File: src/rtl/rgb_pwm_blinker.sv
// ---------------------------------------------------------------------------
// rgb_pwm_blinker
//
// Per-channel PWM driver for the on-board RGB LED. It sits between the top
// level and the LED driver pins. It has four runtime modes:
//   0 OFF      all channels dark
//   1 BLINK    binary blink taken straight from the high bits of step_cnt
//   2 BREATHE  all three channels follow one triangle brightness ramp
//   3 RAINBOW  three triangle ramps, each shifted by one third of the cycle
//
// Timebase:
//   - pwm_cnt runs freely. One PWM period is 2^PWM_W clocks.
//   - presc_cnt counts PWM periods, 0..PRESC_DIV-1.
//   - step_cnt advances once every PRESC_DIV periods and sets brightness.
//
// The selected mode is captured only at a PWM period boundary. A mode change
// therefore never produces a partial period.
//
// Optional feature (macro RGB_PWM_GAMMA_EN):
//   - BREATHE and RAINBOW levels pass through a square-law gamma curve.
//   - One extra pipeline stage is added, so pin latency becomes 2 clocks for
//     every mode.
//   - With the macro undefined, levels are linear and pin latency is 1 clock.
// ---------------------------------------------------------------------------
module rgb_pwm_blinker #(
    parameter int PWM_W     = 8,
    parameter int PRESC_DIV = 1024
) (
    input  logic       clk,
    input  logic       reset,
    input  logic [1:0] mode,
    output logic       led_red,
    output logic       led_green,
    output logic       led_blue,
    output logic       step_tick
);

    // ------------------------------------------------------------------
    // Constants
    // ------------------------------------------------------------------
    localparam logic [1:0] MODE_OFF     = 2'd0;
    localparam logic [1:0] MODE_BLINK   = 2'd1;
    localparam logic [1:0] MODE_BREATHE = 2'd2;
    localparam logic [1:0] MODE_RAINBOW = 2'd3;

    // A divider of 1 still needs a one-bit counter, which stays parked at 0.
    localparam int PRESC_W = (PRESC_DIV > 1) ? $clog2(PRESC_DIV) : 1;

    localparam logic [PWM_W-1:0]   PWM_MAX    = {PWM_W{1'b1}};
    localparam logic [PWM_W-1:0]   PWM_ONE    = PWM_W'(1);
    localparam logic [PRESC_W-1:0] PRESC_LAST = PRESC_W'(PRESC_DIV - 1);
    localparam logic [PRESC_W-1:0] PRESC_ONE  = PRESC_W'(1);
    localparam logic [PWM_W:0]     STEP_ONE   = (PWM_W + 1)'(1);

    // Rainbow phase offsets: one third and two thirds of the step cycle.
    // The adders below wrap modulo 2^(PWM_W+1) by construction.
    localparam logic [PWM_W:0] OFS1 = (PWM_W + 1)'((2 ** (PWM_W + 1)) / 3);
    localparam logic [PWM_W:0] OFS2 = (PWM_W + 1)'(2 * ((2 ** (PWM_W + 1)) / 3));

    // ------------------------------------------------------------------
    // Helper functions
    // ------------------------------------------------------------------

    // Fold a (PWM_W+1)-bit ramp into a triangle 0 .. 2^PWM_W-1 .. 0.
    function automatic logic [PWM_W-1:0] tri_f(input logic [PWM_W:0] x);
        logic [PWM_W-1:0] r;
        if (x[PWM_W]) begin
            r = ~x[PWM_W-1:0];
        end else begin
            r = x[PWM_W-1:0];
        end
        return r;
    endfunction

    // PWM comparator: the channel is on while the level exceeds the counter.
    // A level of 0 is therefore always off.
    function automatic logic pwm_on_f(input logic [PWM_W-1:0] level,
                                      input logic [PWM_W-1:0] cnt);
        return (level > cnt);
    endfunction

`ifdef RGB_PWM_GAMMA_EN
    // Square-law gamma: (x*x) >> PWM_W, computed at full double width.
    function automatic logic [PWM_W-1:0] gamma_f(input logic [PWM_W-1:0] x);
        logic [2*PWM_W-1:0] sq;
        sq = {{PWM_W{1'b0}}, x} * {{PWM_W{1'b0}}, x};
        return PWM_W'(sq >> PWM_W);
    endfunction
`endif

    // ------------------------------------------------------------------
    // State
    // ------------------------------------------------------------------
    logic [PWM_W-1:0]   pwm_cnt_q,   pwm_cnt_d;
    logic [PRESC_W-1:0] presc_cnt_q, presc_cnt_d;
    logic [PWM_W:0]     step_cnt_q,  step_cnt_d;
    logic [1:0]         mode_q,      mode_d;
    logic               step_tick_q, step_tick_d;
    logic               led_red_q,   led_red_d;
    logic               led_green_q, led_green_d;
    logic               led_blue_q,  led_blue_d;

    logic               per_end_s;
    logic               step_adv_s;

    // Per-channel level and blink-bypass selection, before the pin stage.
    logic [PWM_W-1:0]   lvl_red_s, lvl_green_s, lvl_blue_s;
    logic               bypass_s;
    logic [2:0]         blink_s;
    logic [PWM_W:0]     step_ofs1_s, step_ofs2_s;

`ifdef RGB_PWM_GAMMA_EN
    // Extra stage: gamma-corrected levels plus aligned counter and blink.
    logic [PWM_W-1:0]   lvl_red_q,   lvl_red_d;
    logic [PWM_W-1:0]   lvl_green_q, lvl_green_d;
    logic [PWM_W-1:0]   lvl_blue_q,  lvl_blue_d;
    logic [PWM_W-1:0]   pwm_dly_q,   pwm_dly_d;
    logic               bypass_q,    bypass_d;
    logic [2:0]         blink_q,     blink_d;
`endif

    // Timebase next-state: PWM counter, prescaler, step counter, mode capture.
    always_comb begin
        pwm_cnt_d   = pwm_cnt_q + PWM_ONE;
        presc_cnt_d = presc_cnt_q;
        step_cnt_d  = step_cnt_q;
        mode_d      = mode_q;

        per_end_s  = (pwm_cnt_q == PWM_MAX);
        step_adv_s = per_end_s && (presc_cnt_q == PRESC_LAST);

        if (per_end_s) begin
            mode_d = mode;
            if (presc_cnt_q == PRESC_LAST) begin
                presc_cnt_d = {PRESC_W{1'b0}};
            end else begin
                presc_cnt_d = presc_cnt_q + PRESC_ONE;
            end
        end else begin
            mode_d      = mode_q;
            presc_cnt_d = presc_cnt_q;
        end

        if (step_adv_s) begin
            step_cnt_d = step_cnt_q + STEP_ONE;
        end else begin
            step_cnt_d = step_cnt_q;
        end

        step_tick_d = step_adv_s;
    end

    // Brightness level for each channel according to the captured mode.
    always_comb begin
        lvl_red_s   = {PWM_W{1'b0}};
        lvl_green_s = {PWM_W{1'b0}};
        lvl_blue_s  = {PWM_W{1'b0}};
        bypass_s    = 1'b0;
        blink_s     = 3'b000;
        step_ofs1_s = step_cnt_q + OFS1;
        step_ofs2_s = step_cnt_q + OFS2;

        case (mode_q)
            MODE_OFF: begin
                bypass_s = 1'b0;
            end
            MODE_BLINK: begin
                // BLINK bypasses the PWM and drives the pins from step bits.
                bypass_s = 1'b1;
                blink_s  = {step_cnt_q[PWM_W], step_cnt_q[PWM_W-1],
                            step_cnt_q[PWM_W-2]};
            end
            MODE_BREATHE: begin
                lvl_red_s   = tri_f(step_cnt_q);
                lvl_green_s = tri_f(step_cnt_q);
                lvl_blue_s  = tri_f(step_cnt_q);
            end
            MODE_RAINBOW: begin
                lvl_red_s   = tri_f(step_cnt_q);
                lvl_green_s = tri_f(step_ofs1_s);
                lvl_blue_s  = tri_f(step_ofs2_s);
            end
            default: begin
                bypass_s = 1'b0;
            end
        endcase
    end

`ifdef RGB_PWM_GAMMA_EN
    // Gamma stage inputs: curve the levels and keep pwm_cnt aligned with them.
    always_comb begin
        lvl_red_d   = gamma_f(lvl_red_s);
        lvl_green_d = gamma_f(lvl_green_s);
        lvl_blue_d  = gamma_f(lvl_blue_s);
        pwm_dly_d   = pwm_cnt_q;
        bypass_d    = bypass_s;
        blink_d     = blink_s;
    end

    // Pin stage (gamma build): compare the delayed level against the delayed counter.
    always_comb begin
        led_red_d   = 1'b0;
        led_green_d = 1'b0;
        led_blue_d  = 1'b0;
        if (bypass_q) begin
            led_red_d   = blink_q[2];
            led_green_d = blink_q[1];
            led_blue_d  = blink_q[0];
        end else begin
            led_red_d   = pwm_on_f(lvl_red_q,   pwm_dly_q);
            led_green_d = pwm_on_f(lvl_green_q, pwm_dly_q);
            led_blue_d  = pwm_on_f(lvl_blue_q,  pwm_dly_q);
        end
    end

    // Gamma pipeline registers; synchronous reset clears them with the rest.
    always_ff @(posedge clk) begin
        if (reset) begin
            lvl_red_q   <= {PWM_W{1'b0}};
            lvl_green_q <= {PWM_W{1'b0}};
            lvl_blue_q  <= {PWM_W{1'b0}};
            pwm_dly_q   <= {PWM_W{1'b0}};
            bypass_q    <= 1'b0;
            blink_q     <= 3'b000;
        end else begin
            lvl_red_q   <= lvl_red_d;
            lvl_green_q <= lvl_green_d;
            lvl_blue_q  <= lvl_blue_d;
            pwm_dly_q   <= pwm_dly_d;
            bypass_q    <= bypass_d;
            blink_q     <= blink_d;
        end
    end
`else
    // Pin stage (linear build): compare the level against the live counter.
    always_comb begin
        led_red_d   = 1'b0;
        led_green_d = 1'b0;
        led_blue_d  = 1'b0;
        if (bypass_s) begin
            led_red_d   = blink_s[2];
            led_green_d = blink_s[1];
            led_blue_d  = blink_s[0];
        end else begin
            led_red_d   = pwm_on_f(lvl_red_s,   pwm_cnt_q);
            led_green_d = pwm_on_f(lvl_green_s, pwm_cnt_q);
            led_blue_d  = pwm_on_f(lvl_blue_s,  pwm_cnt_q);
        end
    end
`endif

    // Counters, mode capture and registered outputs; reset wins over everything.
    always_ff @(posedge clk) begin
        if (reset) begin
            pwm_cnt_q   <= {PWM_W{1'b0}};
            presc_cnt_q <= {PRESC_W{1'b0}};
            step_cnt_q  <= {(PWM_W + 1){1'b0}};
            mode_q      <= MODE_OFF;
            step_tick_q <= 1'b0;
            led_red_q   <= 1'b0;
            led_green_q <= 1'b0;
            led_blue_q  <= 1'b0;
        end else begin
            pwm_cnt_q   <= pwm_cnt_d;
            presc_cnt_q <= presc_cnt_d;
            step_cnt_q  <= step_cnt_d;
            mode_q      <= mode_d;
            step_tick_q <= step_tick_d;
            led_red_q   <= led_red_d;
            led_green_q <= led_green_d;
            led_blue_q  <= led_blue_d;
        end
    end

    assign led_red   = led_red_q;
    assign led_green = led_green_q;
    assign led_blue  = led_blue_q;
    assign step_tick = step_tick_q;

endmodule

File: config.mk
export PLATFORM = ihp-sg13g2
export DESIGN_NAME = rgb_pwm_blinker
export DESIGN_NICKNAME = d
export VERILOG_FILES = /design/src/rtl/rgb_pwm_blinker.sv
export SDC_FILE = /design/constraint.sdc
export NUM_CORES = 1
export LEC_CHECK = 0
export ABC_CLOCK_PERIOD_IN_PS = 2200
export BUFFER_PORTS_ARGS = -buffer_cell sg13g2_buf_1
export CAP_MARGIN = 20
export CELL_PAD_IN_SITES_DETAIL_PLACEMENT = 1
export CELL_PAD_IN_SITES_GLOBAL_PLACEMENT = 1
export CORE_MARGIN = 20
export CORE_UTILIZATION = 50
export CTS_BUF_LIST = sg13g2_buf_16
export CTS_CLUSTER_DIAMETER = 40
export DETAILED_ROUTE_END_ITERATION = 7
export PLACE_DENSITY_LB_ADDON = 0.1
export SYNTH_ARGS = -nofsm -noshare
export SYNTH_HDL_FRONTEND = slang
export SYNTH_SLANG_ARGS = --single-unit
File: constraint.sdc
create_clock -name clk -period 2.2 [get_ports clk]
set_input_delay 0.11 -clock clk [delete_from_list [all_inputs] [get_ports clk]]
set_output_delay 0.11 -clock clk [all_outputs]
set_load 0.05 [all_outputs]
==> flow_summary.toml, run 1 <==
[floorplanning]
dieHeight_microns = 147
die-area_sq_um = 21700
start_util = 0.528
ioPinCount = 8
row_count = 27
die_w_microns = 147
core_sq_um = 10900
tapCellCount = 0

[layout]
fillers = 808
nets = 499
antenna_cells = 0
fin_util = 0.586
seqCellArea_sq_um = 1620
drive_gt1_frac = 0.0360
multiInputGateArea_sq_um = 3560
syn_to_final_growth_pct = 10.9

[critical_path]
worst-path-max-fanout = 8
critPathRequiredTime_ns = 2.24
worst-path-buf-inv = 0
critPathSlowestCell = "and4_1"
crit_path_end_kind = "flop"
slowest_delay_ns = 0.30
arrival_ns = 1.98
cpLargestDelayFamily = "simple AND/OR/NAND/NOR gates"
rrSetupSlack_ns = 0.25
worst-setup-path-type = "reg -> reg"
cp_cell_sequence = "and3_1 > nand4_1 > nor4_2 > and4_1 > nand4_1 > nor4_2 > nand2_2 > xnor2_1 > nor2_2"
start_kind = "flop"

[logic_synthesis]
synth_ff_type = "dfrbpq_1"
synth_area_sq_um = 5740
synth_cells = 441
avgSynthCellArea_sq_um = 13.0
ys_seq_elements = 33
seq_area_frac_synth = 0.281
synthDistinctLibCells = 35
yosys_warnings = 1

[cts]
postCtsSetupRepairBufs = 0
cts_tree = "done"
clock-sinks = 33
cts_buffers = 9
clkTransAtPathRegs_ns = 0.02
root_buffer = "buf_16"
clk_latency_ns = 0.16
clk_path_buf_depth = 2
htree_levels = 3

[power_and_ir_drop]
power.internal_uw = 1440
p_comb_frac = 0.027
switching_share = 0.161
seq_power_share = 0.482
net-switching-power_uw = 275
ir_worst_vdd_v = 0.00285
power_density_nw_per_um2 = 269
p_clk_frac = 0.491
leakagePower_uw = 0.254

[placed_design]
numPortBuffers = 7
place_hpwl_microns = 9850
gp_congestion = 0.454

[timing]
rsz0062_at_grt = "no"
tightest_slew_ns = 0.347
clock_skew_ns = 0.00224
maxSlewViolCount = 0
fmax_mhz = 513
finalSetupTns_ns = 0
period_share = 0.885
finalSetupViolations = 0
max_slew_margin = 0.862
drv_fanout = 0
period_minus_slack_ns = 1.95
finalHoldViolCount = 0

[route]
final_antenna_net_count = 0
first_pass_iters = 4
avgRoutedWirePerCell_microns = 25.2
post-route-drc-count = 0
vias = 3114
drt_iter0_drc = 193
vias_per_cell = 6.23
wirelength_microns = 12600

[global_routing]
grt_pass1_wl_microns = 20400
antenna_found_initial = 0
grt_max_degree = 9
grt-ovfl-total = 0
grt_pass1_vias = 3207
grt.total_usage = 0.0819

[job]
drv_cap = 0

[worst_hold_path]
hp-class = "in -> reg"

[status]
status = "finished clean"
==> cell usage in the layout, fill, tap and decap left out, types with 7 or more instances in the layout <==
master     n
nor4_1     7
nor2_1    60
inv_1     25
nand4_1    8
xor2_1    10
nand3_1   23
buf_1     52
a221oi_1  13
a21oi_1   28
a22oi_1    9
buf_16     9
tiehi     33
xnor2_1   41
dfrbpq_1  33
and2_1    17
o21ai_1   34
nand2_1   38
nor3_1     9
mux2_1     7
==> path summary, 6_finish.rpt <==
kind | from | endpoint | cells past startpoint
max | pwm_cnt_q[1] | step_cnt_q[6] | 9
min reg2reg | presc_cnt_q[1] | presc_cnt_q[1] | 2
max reg2reg | pwm_cnt_q[1] | step_cnt_q[6] | 9
min | reset | step_cnt_q[5] | 2
==> power groups by stage <==
stage               combinational, uW  sequential, uW  clock [uW]
floorplan                        42.9             830           0
global placement                 43.3             831           0
detailed placement               43.8             832           0
CTS                              44.2             826         856
global route                     52.0             826         880
finish                           45.7             826         842
==> final cells by class <==
type,instances,area share
Clock buffer,9,0.0641
Tie cell,33,0.0376
Multi-Input combinational cell,345,0.560
Timing Repair Buffer,55,0.0635
Sequential cell,33,0.254
Clock inverter,7,0.00598
Inverter,18,0.0154
==> metal layers <==
metal,routed length [microns],global-route usage
Metal2,6650,0.214
Metal5,0,0
Metal4,504,0.000214
Metal3,5420,0.124
==> cells in the mapped netlist (all sizes together), types with 13 or more instances <==
| cell | n | area, sq um |
|---|---|---|
| a221oi | 13 | 189 |
| buf | 44 | 470 |
| xnor2 | 41 | 595 |
| a21oi | 28 | 254 |
| nand3 | 23 | 209 |
| inv | 18 | 98.0 |
| nand2 | 39 | 287 |
| nor2 | 61 | 446 |
| and2 | 17 | 154 |
| o21ai | 34 | 308 |
| dfrbpq | 33 | 1620 |
==> state kept, by name (all words and copies together) (netlist names) <==
name	count
pwm_cnt_q	8
led_green	1
led_red	1
presc_cnt_q	10
step_tick	1
step_cnt_q	9
mode_q	2
led_blue	1
==> per-stage QoR <==
step	hold slack (ns)	total power [uW]	area, sq um	setup WS, ns	cells
final	0.181	1710	6370	0.252	500
after global routing	0.199	1760	6370	0.0693	500
after CTS	0.183	1730	6360	0.174	500
after detailed placement	0.329	876	5910	0.190	484
after global placement	0.321	875	5910	0.307	484
after floorplan	0.250	873	5980	0.450	473
==> cells by family after synthesis <==
group / Yosys count / synth area share
xor gates and xnor gates: 51 / 0.129
muxes: 8 / 0.0287
AOI/OAI and AO/OA: 90 / 0.161
other: 1 / 0.00126
buffers and inverters: 62 / 0.0989
and+or+nand+nor: 196 / 0.300
DFF: 33 / 0.281
==> timing repair <==
action	4_1_cts	5_1_grt
gates resized for setup	0	1
hold buffers	0	0
setup endpoints to repair	0	1
(Power assumes the default switching activity.)
==> run 2, diff against run 1 <==
==> config.mk (replaced) <==
export PLATFORM = ihp-sg13g2
export DESIGN_NAME = rgb_pwm_blinker
export DESIGN_NICKNAME = d
export VERILOG_FILES = /design/src/rtl/rgb_pwm_blinker.sv
export SDC_FILE = /design/constraint.sdc
export NUM_CORES = 1
export LEC_CHECK = 0
export ABC_CLOCK_PERIOD_IN_PS = 1700
export BUFFER_PORTS_ARGS = -buffer_cell sg13g2_buf_1
export CAP_MARGIN = 20
export CELL_PAD_IN_SITES_DETAIL_PLACEMENT = 1
export CELL_PAD_IN_SITES_GLOBAL_PLACEMENT = 1
export CORE_MARGIN = 20
export CORE_UTILIZATION = 45
export CTS_BUF_LIST = sg13g2_buf_16
export CTS_CLUSTER_DIAMETER = 40
export DETAILED_ROUTE_END_ITERATION = 7
export PLACE_DENSITY = 0.89
export SYNTH_ARGS = -nofsm -noshare
export SYNTH_HDL_FRONTEND = slang
export SYNTH_SLANG_ARGS = --single-unit
==> constraint.sdc (replaced) <==
create_clock -name clk -period 1.7 [get_ports clk]
set_input_delay 0.085 -clock clk [delete_from_list [all_inputs] [get_ports clk]]
set_output_delay 0.085 -clock clk [all_outputs]
set_load 0.05 [all_outputs]
==> flow_summary.toml, run 2 (synthesized netlist as in run 1, its figures left out) <==
[status]
status = "finished with violations"
violations = "negative setup slack"

[floorplanning]
tapCellCount = 0
core_sq_um = 12400
die_w_microns = 153
row_count = 29
die-area_sq_um = 23400
dieHeight_microns = 153
ioPinCount = 8
start_util = 0.465

[timing]
worst_slack_ns = -0.183
maxSlewViolCount = 0
tightest_slew_ns = 0.268
rsz0062_at_grt = "yes"
max_slew_margin = 0.893
period_share = 1.11
finalSetupViolations = 6
drv_fanout = 0
finalSetupTns_ns = -0.520
period_minus_slack_ns = 1.88
fmax_mhz = 531
finalHoldViolCount = 0
clock_skew_ns = 0.0141

[layout]
syn_to_final_growth_pct = 24.0
largestRegisters = "presc_cnt_q (10), step_cnt_q (9), pwm_cnt_q (8)"
largest-register = "presc_cnt_q"
stdcell_count = 573
drive_gt1_frac = 0.103
final_cell_mix = "107 x buf_1, 57 x nor2_1, 41 x xnor2_1, 37 x nand2_1, 34 x o21ai_1"
antenna_cells = 0
fin_area_sq_um = 7120
nets = 572
largest_reg_flops = 10
layout_commonest_cell = "buf_1"

[global_routing]
grt_pass1_vias = 3535
grt.total_usage = 0.0879
grt_pass1_wl_microns = 23700
grt_max_degree = 9
antenna_found_initial = 0
grt-ovfl-total = 0

[critical_path]
start_kind = "flop"
arrival_ns = 1.92
worst-path-max-fanout = 4
worst-setup-path-type = "reg -> reg"
critPathRequiredTime_ns = 1.74
crit_path_end_kind = "flop"

[route]
vias_per_cell = 6.90
drt_iter0_drc = 323
vias = 3954
avgRoutedWirePerCell_microns = 30.9
post-route-drc-count = 0
first_pass_iters = 4
final_antenna_net_count = 0
wirelength_microns = 17700

[cts]
clkTransAtPathRegs_ns = 0.03
clk_latency_ns = 0.17
cts_tree = "done"
htree_levels = 3
clk_path_buf_depth = 2
clock-sinks = 33
cts_buffers = 9
root_buffer = "buf_16"

[placed_design]
numPortBuffers = 7
gp_congestion = 0.477
place_hpwl_microns = 10900
post-place-cells = 523
place_area_sq_um = 6240

[job]
drv_cap = 0

[power_and_ir_drop]
ir_worst_vdd_v = 0.00409
leakagePower_uw = 0.289
power_density_nw_per_um2 = 315

[worst_hold_path]
hp-class = "in -> reg"
## run 2: cell count changes in the layout (fill, tap and decap cells not counted), sizes merged
cell  delta
buf     +73
## run 2: final cells by class
type	instances	area [sq um]
multi-input cells	345	3670
clock buffers	9	408
tie cells	33	240
clock inverters	7	38.1
inverters	18	98.0
flip-flops and latches	33	1630
repair buffers	128	1040
fillers	923	5240
## run 2: metal layers
metal / wire length [microns] / track usage
Metal2: 9290 / 0.243
Metal5: 0 / 0
Metal4: 1980 / 0.00760
Metal3: 6450 / 0.117
## run 2: timing repair
item / in CTS / in global routing
setup buffers: 17 / 22
setup endpoints to repair: 6 / 13
pin swaps: 5 / 16
hold buffers: 0 / 0
resized for setup: 7 / 30
endpoints found under the hold margin: 0 / 0
## run 2: worst max-delay path: stages (launching register included)
cell and delay (ns):
dfrbpq_1 0.18, and3_2 0.16, nand4_1 0.15, buf_2 0.12
buf_8 0.08, nor4_2 0.14, and4_1 0.21, nand4_1 0.18
nor4_2 0.23, nand2_2 0.09, xnor2_1 0.13, nor2_2 0.08
## run 2: metrics by stage
stage / hold WS, ns / power, uW / setup slack (ns) / util
CTS: 0.153 / 2240 / 0.0109 / 0.555
global placement: 0.320 / 1140 / -0.0452 / 0.505
finish: 0.157 / 2250 / -0.183 / 0.576
global route: 0.145 / 2300 / -0.303 / 0.576
detailed placement: 0.333 / 1140 / -0.0833 / 0.505
floorplan: 0.225 / 1130 / 0.00570 / -
## run 2: power breakdown
group / switching, uW / internal [uW]
Sequential: 2.17 / 1060
Combinational: 53.9 / 23.9
Clock: 324 / 780
Total: 380 / 1870
## run 2: worst paths after layout
check,startpoint,to,slack (ns),cells after the start
worst max-delay path,pwm_cnt_q[1],step_cnt_q[6],-0.18,11
worst min-delay path,reset,led_green,0.16,2
worst max register to register,pwm_cnt_q[1],step_cnt_q[6],-0.18,11
worst min register to register,presc_cnt_q[2],presc_cnt_q[2],0.35,2
==> run 3, diff against run 2 <==
--- a/config.mk
+++ b/config.mk
@@ -15,6 +15,7 @@
 export CTS_BUF_LIST = sg13g2_buf_16
 export CTS_CLUSTER_DIAMETER = 40
 export DETAILED_ROUTE_END_ITERATION = 7
+export MAX_ROUTING_LAYER = Metal4
 export PLACE_DENSITY = 0.89
 export SYNTH_ARGS = -nofsm -noshare
 export SYNTH_HDL_FRONTEND = slang
==> flow_summary.toml, run 3 (synthesized netlist as in run 1, its figures left out) <==
[critical_path]
worst-setup-path-type = "reg -> reg"
worst-path-max-fanout = 4
rrSetupSlack_ns = -0.13
critPathRequiredTime_ns = 1.73
endpoint = "step_cnt_q[6]"
crit_path_end_kind = "flop"
reg2reg_from = "pwm_cnt_q[0]"
crit_start = "pwm_cnt_q[0]"
rr_worst_depth = 11
arrival_ns = 1.87
start_kind = "flop"
r2r-end = "step_cnt_q[6]"

[floorplanning]
dieHeight_microns = 153
start_util = 0.465
die_w_microns = 153
core_sq_um = 12400
row_count = 29
ioPinCount = 8
die-area_sq_um = 23400
tapCellCount = 0

[placed_design]
place_hpwl_microns = 10900
numPortBuffers = 7
gp_congestion = 0.584
pre_cts_ws_ns = -0.0833

[global_routing]
antenna_found_initial = 0
grt-ovfl-total = 0
grt_max_degree = 9
grt_pass1_vias = 3547
grt_pass1_wl_microns = 23800
grt.total_usage = 0.123

[cts]
htree_levels = 3
clk_path_buf_depth = 2
ctsHoldBuffers = 0
clk_latency_ns = 0.16
root_buffer = "buf_16"
clkTransAtPathRegs_ns = 0.02
clock-sinks = 33
cts_buffers = 9
cts_tree = "done"

[route]
post-route-drc-count = 0
vias = 3928
vias_per_cell = 6.87
wl_metal4_microns = 1690
avgRoutedWirePerCell_microns = 30.3
wl_metal3_microns = 6510
metal2Wirelength_microns = 9130
wirelength_microns = 17300
drt_iter0_drc = 401
final_antenna_net_count = 0
first_pass_iters = 7

[layout]
largest-register = "presc_cnt_q"
multiInputGateArea_sq_um = 3650
fillers = 933
largest_reg_flops = 10
largestRegisters = "presc_cnt_q (10), step_cnt_q (9), pwm_cnt_q (8)"
fin_util = 0.572
layout_commonest_cell = "buf_1"
final_cell_mix = "103 x buf_1, 58 x nor2_1, 41 x xnor2_1, 37 x nand2_1, 34 x o21ai_1"
antenna_cells = 0
seqCellArea_sq_um = 1630
nets = 571
syn_to_final_growth_pct = 23.2
drive_gt1_frac = 0.101

[timing]
tightest_slew_ns = 0.236
drv_fanout = 0
maxSlewViolCount = 0
worst_slack_ns = -0.135
finalSetupViolations = 5
fmax_mhz = 545
period_share = 1.08
clock_skew_ns = 0.00307
max_slew_margin = 0.906
rsz0062_at_grt = "yes"
finalHoldViolCount = 0
period_minus_slack_ns = 1.83

[status]
status = "finished with violations"
violations = "negative setup slack"

[power_and_ir_drop]
leakagePower_uw = 0.291
power_density_nw_per_um2 = 318
totalPowerFinal_uw = 2250
ir_worst_vdd_v = 0.00628

[job]
drv_cap = 0

[worst_hold_path]
hp-class = "in -> reg"
run 3: cell types whose count changed in the layout (fill, tap and decap cells not counted), sizes merged:
cell / before / now
buf: 137 / 136
run 3: critical path: stages, from the launching register on:
cell	delay (ns)
dfrbpq_1	0.20
and3_2	0.17
nand4_1	0.15
buf_2	0.12
buf_8	0.08
nor4_2	0.12
and4_1	0.21
nand4_1	0.18
nor4_2	0.18
nand2_2	0.08
xnor2_1	0.13
nor2_2	0.08
run 3: repair_timing:
| action | CTS | global route |
|---|---|---|
| cloned | 0 | 0 |
| resized for setup | 7 | 26 |
| setup buffers | 17 | 21 |
| endpoints found under the setup margin | 6 | 13 |
| pin swaps | 5 | 14 |
| endpoints found under the hold margin | 0 | 0 |
run 3: through the flow:
step | hold slack [ns] | instances | setup TNS (ns) | instance area (sq um)
6_report | 0.148 | 572 | -0.366 | 7080
5_1_grt | 0.169 | 572 | -1.31 | 7080
4_1_cts | 0.153 | 556 | 0 | 6860
3_3_place_gp | 0.320 | 523 | -0.0452 | 6240
3_5_place_dp | 0.333 | 523 | -0.106 | 6240
2_1_floorplan | 0.225 | 473 | 0 | 5980
run 3: layout make-up:
cell class                      instances  share of cell area
Multi-Input combinational cell        345               0.515
Sequential cell                        33               0.230
Timing Repair Buffer                  127               0.144
Clock buffer                            9              0.0577
Tie cell                               33              0.0338
Inverter                               18              0.0141
Clock inverter                          7             0.00538
run 3: metal layers:
metal   share of wire  track usage  up-vias
Metal1              -            -     1758
Metal2           0.53        0.244     1887
Metal3           0.38        0.117      283
Metal4          0.097      0.00760        0
Metal5              0            -        -
run 3: how the worst min path moves through the flow:
stage                     depth (start not counted)         to  start  slack, ns
after detailed placement                          2  led_green  reset       0.33
after floorplan                                   3    led_red  reset       0.22
after CTS                                         2  led_green  reset       0.15
final                                             2  led_green  reset       0.15
after global placement                            2  led_green  reset       0.32
after global routing                              2  led_green  reset       0.17
run 3: power by group:
part / internal [uW] / total [uW] / switching, uW
combinational: 24.3 / 77.0 / 52.6
clock: 781 / 1110 / 330
sequential: 1060 / 1060 / 2.15
